`src/rtl/my_pkg.sv`:
```
// Shared Beta bus types: raw instruction layout, decoded monitor transaction
// and the opcode classifier used by the receive-side monitor.
package my_pkg;

  typedef struct packed {
    logic [5:0]  op;
    logic [4:0]  src1;
    logic [4:0]  src2;
    logic [4:0]  dest;
    logic [10:0] unused;
  } inst_reg;

  typedef enum logic [3:0] {
    CLS_ALU     = 4'd0,
    CLS_ALUC    = 4'd1,
    CLS_LD      = 4'd2,
    CLS_ST      = 4'd3,
    CLS_JMP     = 4'd4,
    CLS_BEQ     = 4'd5,
    CLS_BNE     = 4'd6,
    CLS_LDR     = 4'd7,
    CLS_ILLEGAL = 4'd15
  } instr_class_e;

  localparam logic [5:0] OP_LD  = 6'h18;
  localparam logic [5:0] OP_ST  = 6'h19;
  localparam logic [5:0] OP_JMP = 6'h1B;
  localparam logic [5:0] OP_BEQ = 6'h1C;
  localparam logic [5:0] OP_BNE = 6'h1D;
  localparam logic [5:0] OP_LDR = 6'h1F;

  typedef struct packed {
    inst_reg      instr;
    logic [31:0]  lit;
    instr_class_e cls;
    logic         illegal;
  } mon_txn_t;

  // 0x20-0x2F are register ALU ops, 0x30-0x3F their constant forms.
  function automatic instr_class_e decode_op(input logic [5:0] op);
    instr_class_e cls;
    if (op[5:4] == 2'b10) begin
      cls = CLS_ALU;
    end else if (op[5:4] == 2'b11) begin
      cls = CLS_ALUC;
    end else begin
      case (op)
        OP_LD:   cls = CLS_LD;
        OP_ST:   cls = CLS_ST;
        OP_JMP:  cls = CLS_JMP;
        OP_BEQ:  cls = CLS_BEQ;
        OP_BNE:  cls = CLS_BNE;
        OP_LDR:  cls = CLS_LDR;
        default: cls = CLS_ILLEGAL;
      endcase
    end
    return cls;
  endfunction

endpackage

```
`src/rtl/beta_mon_fifo.sv`:
```
// Show-ahead synchronous FIFO of decoded monitor transactions; a push into a
// full FIFO is accepted only when a pop frees a slot on the same edge.
module beta_mon_fifo
  import my_pkg::*;
#(
  parameter int DEPTH = 8
) (
  input  logic     clk,
  input  logic     rst,
  input  logic     push,
  input  mon_txn_t din,
  input  logic     pop,
  output logic     full,
  output logic     empty,
  output mon_txn_t head
);

  localparam int AW = $clog2(DEPTH);

  mon_txn_t       mem [DEPTH];
  logic [AW:0]    wr_ptr;
  logic [AW:0]    rd_ptr;
  logic           do_push;
  logic           do_pop;

  // Extra MSB on each pointer separates full from empty when the indices match.
  assign empty   = (wr_ptr == rd_ptr);
  assign full    = (wr_ptr[AW] != rd_ptr[AW]) && (wr_ptr[AW-1:0] == rd_ptr[AW-1:0]);
  assign do_pop  = pop && !empty;
  assign do_push = push && (!full || do_pop);
  assign head    = mem[rd_ptr[AW-1:0]];

  always_ff @(posedge clk) begin
    if (rst) begin
      wr_ptr <= '0;
      rd_ptr <= '0;
    end else begin
      if (do_push) wr_ptr <= wr_ptr + 1'b1;
      if (do_pop)  rd_ptr <= rd_ptr + 1'b1;
    end
  end

  always_ff @(posedge clk) begin
    if (do_push) mem[wr_ptr[AW-1:0]] <= din;
  end

endmodule

```
`src/rtl/beta_instr_monitor.sv`:
```
// Passive Beta instruction-bus monitor: capture, decode, classify and buffer
// each sampled word for the scoreboard, with coverage/error counters.
module beta_instr_monitor
  import my_pkg::*;
#(
  parameter int DEPTH     = 8,
  parameter bit SKIP_ZERO = 1'b1
) (
  input  logic        CLK,
  input  logic        RST,
  input  logic [31:0] INSTR,
  output logic        out_valid,
  input  logic        out_ready,
  output logic [5:0]  out_op,
  output logic [4:0]  out_src1,
  output logic [4:0]  out_src2,
  output logic [4:0]  out_dest,
  output logic [31:0] out_lit,
  output logic [3:0]  out_class,
  output logic        out_illegal,
  output logic [31:0] inst_cnt,
  output logic [15:0] illegal_cnt,
  output logic [15:0] drop_cnt
);

  logic        arm;
  logic        cap_vld;
  logic [31:0] cap_word;
  mon_txn_t    dec_txn;
  mon_txn_t    head;
  mon_txn_t    view;
  logic        decode_en;
  logic        pop_req;
  logic        push_ok;
  logic        full;
  logic        empty;
  logic [10:0] unused_bits;

  // arm lags reset release by one edge so the stale reset-time bus word is never sampled.
  always_ff @(posedge CLK) begin
    if (RST) begin
      arm      <= 1'b0;
      cap_vld  <= 1'b0;
      cap_word <= '0;
    end else begin
      arm     <= 1'b1;
      cap_vld <= arm;
      if (arm) cap_word <= INSTR;
    end
  end

  always_comb begin
    dec_txn         = '0;
    dec_txn.instr   = inst_reg'(cap_word);
    dec_txn.lit     = {{16{cap_word[15]}}, cap_word[15:0]};
    dec_txn.cls     = decode_op(cap_word[31:26]);
    dec_txn.illegal = (decode_op(cap_word[31:26]) == CLS_ILLEGAL);
  end

  assign decode_en = cap_vld && !(SKIP_ZERO && (cap_word == '0));

  // Output handshake: a transaction transfers on every rising edge where
  // out_valid && out_ready; while out_valid is high and out_ready low the
  // out_* fields hold the same head entry.
  assign pop_req = out_valid && out_ready;
  assign push_ok = decode_en && (!full || pop_req);

  beta_mon_fifo #(.DEPTH(DEPTH)) u_fifo (
    .clk   (CLK),
    .rst   (RST),
    .push  (decode_en),
    .din   (dec_txn),
    .pop   (pop_req),
    .full  (full),
    .empty (empty),
    .head  (head)
  );

  always_ff @(posedge CLK) begin
    if (RST) begin
      inst_cnt    <= '0;
      illegal_cnt <= '0;
      drop_cnt    <= '0;
    end else begin
      if (push_ok) inst_cnt <= inst_cnt + 32'd1;
      if (decode_en && dec_txn.illegal && (illegal_cnt != 16'hFFFF))
        illegal_cnt <= illegal_cnt + 16'd1;
      if (decode_en && !push_ok && (drop_cnt != 16'hFFFF))
        drop_cnt <= drop_cnt + 16'd1;
    end
  end

  // Fields read as zero whenever nothing is queued, including after reset.
  assign out_valid   = !empty;
  assign view        = out_valid ? head : '0;
  assign out_op      = view.instr.op;
  assign out_src1    = view.instr.src1;
  assign out_src2    = view.instr.src2;
  assign out_dest    = view.instr.dest;
  assign out_lit     = view.lit;
  assign out_class   = view.cls;
  assign out_illegal = view.illegal;
  assign unused_bits = view.instr.unused;

endmodule
```
`config.mk`:
```
export PLATFORM = asap7
export DESIGN_NAME = beta_instr_monitor
export DESIGN_NICKNAME = d
export VERILOG_FILES = /design/src/rtl/my_pkg.sv /design/src/rtl/beta_mon_fifo.sv /design/src/rtl/beta_instr_monitor.sv
export SDC_FILE = /design/constraint.sdc
export NUM_CORES = 1
export LEC_CHECK = 0
export BUFFER_PORTS_ARGS = -buffer_cell BUFx2_ASAP7_75t_R
export CAP_MARGIN = 10
export CORE_MARGIN = 3
export CORE_UTILIZATION = 60
export CORNER = BC
export DETAILED_ROUTE_END_ITERATION = 10
export PLACE_DENSITY_LB_ADDON = 0.05
export SYNTH_ARGS = -nofsm -noshare
export SYNTH_HDL_FRONTEND = slang
export SYNTH_SLANG_ARGS = --single-unit
```
`constraint.sdc`:
```
# times in ps, capacitances in fF
create_clock -name CLK -period 568 [get_ports CLK]
set_input_delay 56.8 -clock CLK [delete_from_list [all_inputs] [get_ports CLK]]
set_output_delay 56.8 -clock CLK [all_outputs]
set_load 5 [all_outputs]
```
==> results of run 1 <==
-- worst max-delay path, cell delays in order (launching register included) --
cell      delay, ps
DFFHQNx2         90
INVx1            77
BUFx3            49
OA211x2          43
OR3x1            20
OA211x2          28
BUFx2            23
-- flip-flops by register name, indices dropped and copies added, names as in the netlist, named ones only --
register and cells:
arm 1, cap_vld 1, cap_word 32, drop_cnt 16, illegal_cnt 16, inst_cnt 32, u_fifo.mem 288, u_fifo.rd_ptr 4
u_fifo.wr_ptr 4
-- cells by family after synthesis --
kind of cell    Yosys count  share of synthesized area [%]
xor+xnor                 27                           1.55
simple gates            763                           25.0
compound gates          563                           22.2
flops                   397                           41.2
buf+inv                 430                           10.0
-- layout by cell type (no fill, tap or decap), drive strengths merged --
cell type	Yosys	layout
OR5	12	12
OAI21	19	19
AND5	7	7
OR4	18	18
AND4	18	18
AND3	59	59
NAND3	3	3
AOI221	1	1
AOI21	126	126
AND2	159	159
XNOR2	21	21
INV	223	228
OA21	173	173
NAND2	339	339
OA211	194	194
DFFHQN	397	397
AOI211	5	5
OR2	10	10
OR3	102	102
NOR3	11	11
AO21	45	45
NOR2	25	25
BUF	207	216
XOR2	6	6
-- metal layers --
layer | share of wire (%) | track usage [%]
M2 | 39 | 21.1
M3 | 48 | 18.2
M7 | 0 | 0
M5 | 2.0 | 1.23
M4 | 11 | 2.98
M6 | 0 | 0
-- worst max-delay path by stage --
stage | start | cells past startpoint | slack, ps | endpoint
after floorplan | flop | 8 | 274 | out_lit[15]
after global routing | flop | 6 | 67 | out_illegal
after CTS | flop | 6 | 89 | out_class[3]
final | flop | 6 | 83 | out_illegal
after global placement | flop | 6 | 169 | out_illegal
after detailed placement | flop | 6 | 169 | out_class[3]
-- timing repair --
item	in CTS	in global routing
endpoints found under the hold margin	0	1
hold buffers	0	1
setup buffers	0	0
-- layout make-up --
cell class	instances	area, um^2	share of cell area [%]
tap	158	4.61	1.58
clock inverter	5	0.437	0.150
sequential	397	116	39.8
inverter	223	9.77	3.36
multi-input combinational	1353	137	47.1
clock buffer	32	9.13	3.14
timing repair buffer	184	14.0	4.82
-- power by group --
part           switching [mW]  internal (mW)
combinational           0.276          0.276
sequential             0.0954           1.22
clock                   0.380          0.462
==> flow_summary.json, run 1 <==
{
  "wl_m4_um": 656,
  "die_h_um": 27.6,
  "vias": 18508,
  "grt_pass1_wl_mm": 9.04,
  "max-vdd-ir-drop_mv": 5.49,
  "nNetsFinal": 2215,
  "cts_buffers": 21,
  "track_usage_pct": 8.99,
  "core_um2": 461,
  "hpwl_mm": 3.90,
  "rows": 79,
  "htreeDepth": 1,
  "portBuffers": 157,
  "grt_overflow": 0,
  "die_w_um": 27.6,
  "cts-root-buf": "BUFx8",
  "clock-skew-final_ps": 9.50,
  "slew_headroom_pct": 5.12,
  "max_freq_ghz": 2.06,
  "die-area_um2": 763,
  "cp_max_fo": 39,
  "fin_util_pct": 63.2,
  "hp-class": "primary input to flop",
  "dpl_cell_area_um2": 281,
  "drtIter0Drc": 487,
  "fill_cells": 2446,
  "wl_m2_mm": 2.34,
  "finalHoldViolations": 0,
  "ant_nets": 0,
  "dp_slack_ps": 169,
  "syn_area_um2": 281,
  "grt_max_degree": 70,
  "num_antenna_cells": 0,
  "synth.avg_cell_area_um2": 0.129,
  "io_pins": 158,
  "leakagePower_nw": 204,
  "gp_congestion": 0.560,
  "insertion_delay_ps": 72,
  "dp.cells": 2314,
  "firstDrtPassIters": 4,
  "setup_viol": 0,
  "critPathArrivalTime_ps": 428,
  "ys_ff_latch": 397,
  "yosysSeqAreaShare_pct": 41.2,
  "worst_slew_pin_slew_ps": 304,
  "drv_slew": 0,
  "synth_area_leaders": "DFFHQNx1 41%, NAND2x1 10%, OA211x2 8.1%, OA21x2 6.3%, AOI21x1 5.2%",
  "grt_pass1_vias": 16529,
  "hold_slack_ps": 3.59,
  "synth.most_common_cell": "DFFHQNx1",
  "cts.sinks": 397,
  "setup_ws_ps": 83.4,
  "synth_top_area_share_pct": 41.2,
  "powerDensity_nw_per_um2": 9310,
  "fin_cells": 2352,
  "endpoint_kind": "output port",
  "yosysWarningCount": 1,
  "critPathKind": "flop to output port",
  "start_kind": "flop",
  "async_flop_share_pct": 0,
  "synthCells": 2180,
  "timing.final.crit_share_pct": 85.3,
  "rsz0062_at_grt": "no",
  "drive_above_1_share_pct": 36.6,
  "cts_buffer_depth": 3,
  "r2r-end": "u_fifo.mem[7][43]$_DFFE_PP_",
  "holdPathEnd": "cap_word[15]$_SDFFE_PP0P_",
  "start_util_pct": 60.9,
  "wl_per_cell_um": 2.53,
  "final_area_um2": 291,
  "wl_mm": 5.95,
  "holdPathStages": 2,
  "r2r_cells": 7,
  "r2r_slack_ps": 145,
  "total_power_mw": 2.71,
  "drv_cap": 0,
  "setup-tns-final_ps": 0,
  "syn_nets": 2215,
  "dr_wl_m3_mm": 2.84,
  "ys.flop_type": "DFFHQNx1",
  "yosysUniqueCellTypes": 40,
  "ctsResizeCount": 0,
  "cts.clk_slew.worst_paths_ps": 21,
  "status": "finished, final reports clean",
  "reg2reg_from": "cap_word[26]$_SDFFE_PP0P_",
  "synth_common_cells": "397 x DFFHQNx1, 336 x NAND2x1, 223 x INVx1",
  "vias_per_cell": 7.87,
  "cp.required_ps": 511,
  "syn2layout_area_growth_pct": 3.65,
  "fin_crit_ps": 485,
  "drc_errors": 0,
  "min-delay-start": "INSTR[15]",
  "cts_tree": "done",
  "yosys.area.top_type": "DFFHQNx1"
}
No activity file was read; power rests on OpenSTA's default activity.
==> run 2: changes to the inputs <==
--- a/config.mk
+++ b/config.mk
@@ -11,6 +11,7 @@
 export CORE_UTILIZATION = 60
 export CORNER = BC
 export DETAILED_ROUTE_END_ITERATION = 10
+export GPL_TIMING_DRIVEN = 0
 export PLACE_DENSITY_LB_ADDON = 0.05
 export SYNTH_ARGS = -nofsm -noshare
 export SYNTH_HDL_FRONTEND = slang
==> run 2 against run 1 <==
  * Non-clock buffer count grew 182
  * Clock-buffer cell count did not move
  * Maximum frequency up 21%
  * Clock skew up 2.6 ps
  * First-iteration DRC count decreased by 16%
  * Combinational power is 15% higher
  * Die area unchanged
  * Total power increased by 1.9%
  * Global-route usage is 1.4 points higher
  * Critical endpoint is now out_lit[20]
==> flow_summary.json, run 2 (synthesized netlist as in run 1, its figures left out) <==
{
  "powerDensity_nw_per_um2": 9010,
  "die_h_um": 27.6,
  "setup_ws_ps": 168,
  "status": "finished, final reports clean",
  "worst_slew_pin_slew_ps": 77.7,
  "max_freq_ghz": 2.50,
  "grt_pass1_wl_mm": 10.2,
  "core_um2": 461,
  "largest_reg_flops": 288,
  "setup_viol": 0,
  "cts.sinks": 397,
  "start_kind": "flop",
  "vias_per_cell": 7.81,
  "total_power_mw": 2.76,
  "wl_m2_mm": 2.48,
  "cts-root-buf": "BUFx8",
  "drv_slew": 0,
  "cp_common_cell": "BUFx2",
  "hp-class": "primary input to flop",
  "cts_setup_buffers": 0,
  "drc_errors": 0,
  "start_util_pct": 60.9,
  "leakagePower_nw": 222,
  "rsz0062_at_grt": "no",
  "cp_top_family": "buffers and inverters",
  "num_antenna_cells": 0,
  "io_pins": 158,
  "endpoint_kind": "output port",
  "gp_congestion": 0.591,
  "hpwl_mm": 5.16,
  "dr_wl_m3_mm": 3.44,
  "mostFrequentLayoutCell": "DFFHQNx1",
  "clock-skew-final_ps": 12.1,
  "critPathKind": "flop to output port",
  "fin_cells": 2534,
  "drive_above_1_share_pct": 41.1,
  "grt_pass1_vias": 18060,
  "dp_slack_ps": 244,
  "max-vdd-ir-drop_mv": 6.28,
  "cts_tree": "done",
  "cts_buffers": 21,
  "grt_max_degree": 27,
  "grt_overflow": 0,
  "fin_util_pct": 66.5,
  "fin_crit_ps": 400,
  "layout_common_cells": "397 x DFFHQNx1, 336 x NAND2x1, 286 x BUFx2, 223 x INVx1, 194 x OA211x2",
  "syn2layout_area_growth_pct": 9.16,
  "slew_headroom_pct": 75.7,
  "finalHoldViolations": 0,
  "dp.cells": 2494,
  "drv_cap": 0,
  "ant_nets": 0,
  "firstDrtPassIters": 4,
  "wl_m4_um": 800,
  "wl_mm": 6.91,
  "setup-tns-final_ps": 0,
  "cts_buffer_depth": 3,
  "timing.final.crit_share_pct": 70.5,
  "cp.required_ps": 511,
  "vias": 19796,
  "rows": 79,
  "wl_per_cell_um": 2.72,
  "nNetsFinal": 2397,
  "ctsResizeCount": 0,
  "track_usage_pct": 10.4,
  "die_w_um": 27.6,
  "cts.clk_slew.worst_paths_ps": 17,
  "drtIter0Drc": 409,
  "portBuffers": 156,
  "cp_max_fo": 18,
  "critPathArrivalTime_ps": 343,
  "cp_slowest_cell": "AND3x1",
  "path_buf_inv": 5,
  "htreeDepth": 1,
  "path_cells": "BUFx2 > BUFx2 > BUFx2 > NAND2x1 > OA211x2 > OR3x1 > AND3x1 > BUFx2 > BUFx2",
  "insertion_delay_ps": 75,
  "max_stage_delay_ps": 37,
  "die-area_um2": 763
}
## run 2: metrics by stage
| stage | hold WS (ps) | cell area (um^2) |
|---|---|---|
| finish | 3.22 | 306 |
| CTS | 0.0455 | 306 |
| floorplan | 36.5 | 281 |
| detailed placement | 37.5 | 297 |
| global route | 0.107 | 306 |
| global placement | 37.2 | 297 |
## run 2: cell type report
| type | count | area [um^2] |
|---|---|---|
| Buffer | 207 | 18.4 |
| Clock buffer | 32 | 9.01 |
| Clock inverter | 5 | 0.496 |
| Fill cell | 2440 | 154 |
| Inverter | 223 | 9.75 |
| Multi-Input combinational cell | 1353 | 137 |
| Sequential cell | 397 | 116 |
| Tap cell | 158 | 4.61 |
| Timing Repair Buffer | 159 | 11.6 |
## run 2: per-layer routing
| layer | global-route usage (%) | vias up | part of all wire (%) |
|---|---|---|---|
| M7 | 0 | - | 0 |
| M6 | 0 | 0 | 0 |
| M5 | 1.92 | 0 | 2.6 |
| M4 | 3.13 | 137 | 12 |
| M3 | 22.3 | 1173 | 50 |
| M2 | 22.8 | 10939 | 36 |
| M1 | - | 7547 | - |
## run 2: report_power, final
part	switching (mW)	internal, mW
combinational	0.333	0.304
sequential	0.0653	1.22
clock	0.384	0.456
total	0.782	1.98
## run 2: final timing paths
path                                       from                     endpoint  slack, ps  depth (start not counted)
setup / recovery                           flop                  out_lit[20]        168                          9
setup reg to reg  u_fifo.rd_ptr[1]$_SDFFE_PP0P_  u_fifo.mem[5][61]$_DFFE_PP_        296                          7
hold reg to reg     u_fifo.mem[6][48]$_DFFE_PP_  u_fifo.mem[6][48]$_DFFE_PP_         37                          1
hold / removal                        INSTR[18]    cap_word[18]$_SDFFE_PP0P_          3                          2
## run 2: what timing repair did
| action | 4_1_cts | 5_1_grt |
|---|---|---|
| hold buffers | 0 | 3 |
| hold endpoints to repair | 0 | 3 |
| endpoints found under the setup margin | 0 | 0 |
## run 2: worst reg2reg max path, stage delays in order, from the launching register on
cell and delay [ps]:
DFFHQNx1 57, XOR2x2 28, OR5x2 44, AND2x4 22, AND5x1 35, BUFx6f 27
BUFx4f 22, OA21x2 25
==> run 3: changes to the inputs <==
--- a/config.mk
+++ b/config.mk
@@ -5,10 +5,11 @@
 export SDC_FILE = /design/constraint.sdc
 export NUM_CORES = 1
 export LEC_CHECK = 0
+export ABC_AREA = 1
 export BUFFER_PORTS_ARGS = -buffer_cell BUFx2_ASAP7_75t_R
 export CAP_MARGIN = 10
 export CORE_MARGIN = 3
-export CORE_UTILIZATION = 60
+export CORE_UTILIZATION = 55
 export CORNER = BC
 export DETAILED_ROUTE_END_ITERATION = 10
 export GPL_TIMING_DRIVEN = 0
==> constraint.sdc (replaced) <==
# times in ps, capacitances in fF
create_clock -name CLK -period 350 [get_ports CLK]
set_input_delay 35 -clock CLK [delete_from_list [all_inputs] [get_ports CLK]]
set_output_delay 35 -clock CLK [all_outputs]
set_load 5 [all_outputs]
==> run 3 against run 2 <==
  * Wire length increased by 4.6%
  * Synthesized cell count increased by 7.7%
  * Worst setup slack got worse by 160 ps
  * Area after synthesis increased by 5.1%
  * Utilization decreased by 4.3 points
  * Critical endpoint is now out_class[3]
  * Hold slack improved by 1.3 ps
==> flow_summary.json, run 3 <==
{
  "critPathArrivalTime_ps": 303,
  "portBuffers": 156,
  "drtIter0Drc": 395,
  "setup-tns-final_ps": 0,
  "grt_max_degree": 25,
  "setup_viol": 0,
  "synth_xor_xnor_area_share_pct": 1.74,
  "critPathKind": "flop to output port",
  "holdPathStages": 4,
  "cts_buffer_depth": 3,
  "largest_reg_flops": 288,
  "synth_common_cells": "397 x DFFHQNx1, 381 x NOR2x1, 376 x AO21x1",
  "synthCells": 2348,
  "wl_m2_mm": 2.82,
  "syn2layout_area_growth_pct": 10.5,
  "max-vdd-ir-drop_mv": 4.77,
  "cts.clk_slew.worst_paths_ps": 14,
  "io_pins": 158,
  "synth.most_common_cell": "DFFHQNx1",
  "clock-skew-final_ps": 9.29,
  "min-delay-start": "RST",
  "r2r_cells": 12,
  "multi_input_area_um2": 159,
  "rsz0062_at_grt": "no",
  "synth_fa_ha_area_share_pct": 0,
  "reg2reg_from": "cap_word[26]$_SDFFE_PP0P_",
  "cp.required_ps": 315,
  "ys.flop_type": "DFFHQNx1",
  "synth.avg_cell_area_um2": 0.126,
  "track_usage_pct": 9.85,
  "insertion_delay_ps": 73,
  "yosysUniqueCellTypes": 31,
  "rows": 84,
  "final_area_um2": 326,
  "num_antenna_cells": 0,
  "cts_buffers": 22,
  "cts.sinks": 397,
  "die_h_um": 29.2,
  "dr_wl_m3_mm": 3.46,
  "synth-compound-area-share_pct": 28.3,
  "leakagePower_nw": 213,
  "hp-class": "primary input to flop",
  "hpwl_mm": 5.44,
  "worst_slew_pin_slew_ps": 94.6,
  "start_kind": "flop",
  "cp-startpoint": "u_fifo.wr_ptr[1]$_SDFFE_PP0P_",
  "layout_common_cells": "397 x DFFHQNx1, 381 x NOR2x1, 376 x AO21x1, 355 x BUFx2, 281 x NAND2x1",
  "die-area_um2": 851,
  "total_power_mw": 4.53,
  "fin_crit_ps": 338,
  "dp.cells": 2672,
  "drive_above_1_share_pct": 31.2,
  "wl_per_cell_um": 2.61,
  "ys_ff_latch": 397,
  "cts_tree": "done",
  "yosys.area.top_type": "DFFHQNx1",
  "mostFrequentLayoutCell": "DFFHQNx1",
  "fin_cells": 2773,
  "synth_comb_area_leader": "compound AO/OA/AOI/OAI gates",
  "status": "finished, final reports clean",
  "firstDrtPassIters": 4,
  "slew_headroom_pct": 70.4,
  "synth_top_area_share_pct": 39.2,
  "start_util_pct": 56.3,
  "cts-root-buf": "BUFx8",
  "nNetsFinal": 2630,
  "async_flop_share_pct": 0,
  "die_w_um": 29.2,
  "wl_m4_um": 760,
  "wl_mm": 7.23,
  "yosysWarningCount": 1,
  "grt_pass1_vias": 19401,
  "grt_overflow": 0,
  "r2r_slack_ps": 59,
  "synth_area_leaders": "DFFHQNx1 39%, NOR2x1 11%, AO21x1 11%, OA21x2 9.1%, NAND2x1 8.3%",
  "dpl_cell_area_um2": 311,
  "endpoint_kind": "output port",
  "vias_per_cell": 7.64,
  "r2r-end": "u_fifo.mem[3][40]$_DFFE_PP_",
  "gp_congestion": 0.576,
  "timing.final.crit_share_pct": 96.6,
  "drc_errors": 0,
  "powerDensity_nw_per_um2": 13900,
  "endpoint": "out_class[3]",
  "core_um2": 524,
  "cp_max_fo": 10,
  "grt_pass1_wl_mm": 10.8,
  "finalHoldViolations": 0,
  "ant_nets": 0,
  "vias": 21172,
  "synthSimpleGateAreaFrac_pct": 23.8,
  "syn_nets": 2383,
  "regArea_um2": 116,
  "hold_slack_ps": 4.53,
  "drv_slew": 0,
  "htreeDepth": 1,
  "fill_cells": 2830,
  "yosysSeqAreaShare_pct": 39.2,
  "syn_area_um2": 295,
  "max_freq_ghz": 2.96,
  "drv_cap": 0
}
run 3: cell types whose count changed in the layout (fill, tap and decap cells not counted), sizes merged, moves of 89 or more:
cell,before,now
AO21,45,376
OR3,102,1
NOR2,25,382
AND2,159,26
OA211,194,32
OA21,173,262
INV,228,132
run 3: area by class of cell:
cell class                      instances  area share, %
Sequential cell                       397           35.5
Tap cell                              168           1.50
Inverter                              131           1.82
Clock inverter                          2          0.121
Buffer                                181           4.63
Multi-Input combinational cell       1638           48.6
Timing Repair Buffer                  224           5.03
Clock buffer                           32           2.77
run 3: worst min-delay path by stage:
stage | endpoint | slack [ps]
floorplan | u_fifo.mem[7][37]$_DFFE_PP_ | 33
global placement | u_fifo.mem[7][62]$_DFFE_PP_ | 34
detailed placement | u_fifo.mem[7][45]$_DFFE_PP_ | 34
CTS | cap_word[25]$_SDFFE_PP0P_ | 0.2
global route | cap_word[19]$_SDFFE_PP0P_ | 0.5
finish | inst_cnt[20]$_SDFFE_PP0P_ | 5
run 3: cell families (layout without fill, tap and decap cells):
logic type                Yosys count  count (layout)
AOI/OAI and AO/OA                 841             841
DFF                               397             397
buffers and inverters             313             570
xor gates and xnor gates           32              32
and+or+nand+nor                   765             765
run 3: stage by stage:
step                util (%)  setup WS (ps)
finish                  62.2           12.1
global route            62.2           1.22
CTS                     62.2         0.0371
detailed placement      59.4           34.5
global placement        59.4           37.8
floorplan                  -           59.9
run 3: report_power, final:
part | switching (mW) | internal [mW]
clock network | 0.617 | 0.730
logic | 0.575 | 0.520
registers | 0.114 | 1.97
total | 1.31 | 3.22
run 3: layer usage:
layer  track usage [%]  share of wire (%)  vias up
M7                   0                  0        -
M6                   0                  0        0
M5                1.62                2.5        4
M4                3.01                 11      146
M3                20.2                 48     1170
M2                22.7                 39    11669
M1                   -                  -     8183
run 3: critical path, cell delays in order (launching register included):
cell	delay, ps
DFFHQNx1	37
BUFx3	20
XNOR2x2	28
AND3x4	21
NAND2x1	17
INVx3	19
BUFx4f	29
AOI21x1	17
BUFx2	16
BUFx2	18
run 3: repair_timing:
| action | in CTS | in global routing |
|---|---|---|
| endpoints found under the hold margin | 38 | 0 |
| hold buffers | 67 | 0 |
| pin swaps | 1 | 0 |
| setup endpoints to repair | 53 | 26 |
| gates cloned | 0 | 0 |
| gates resized for setup | 8 | 11 |
| setup buffers | 1 | 0 |
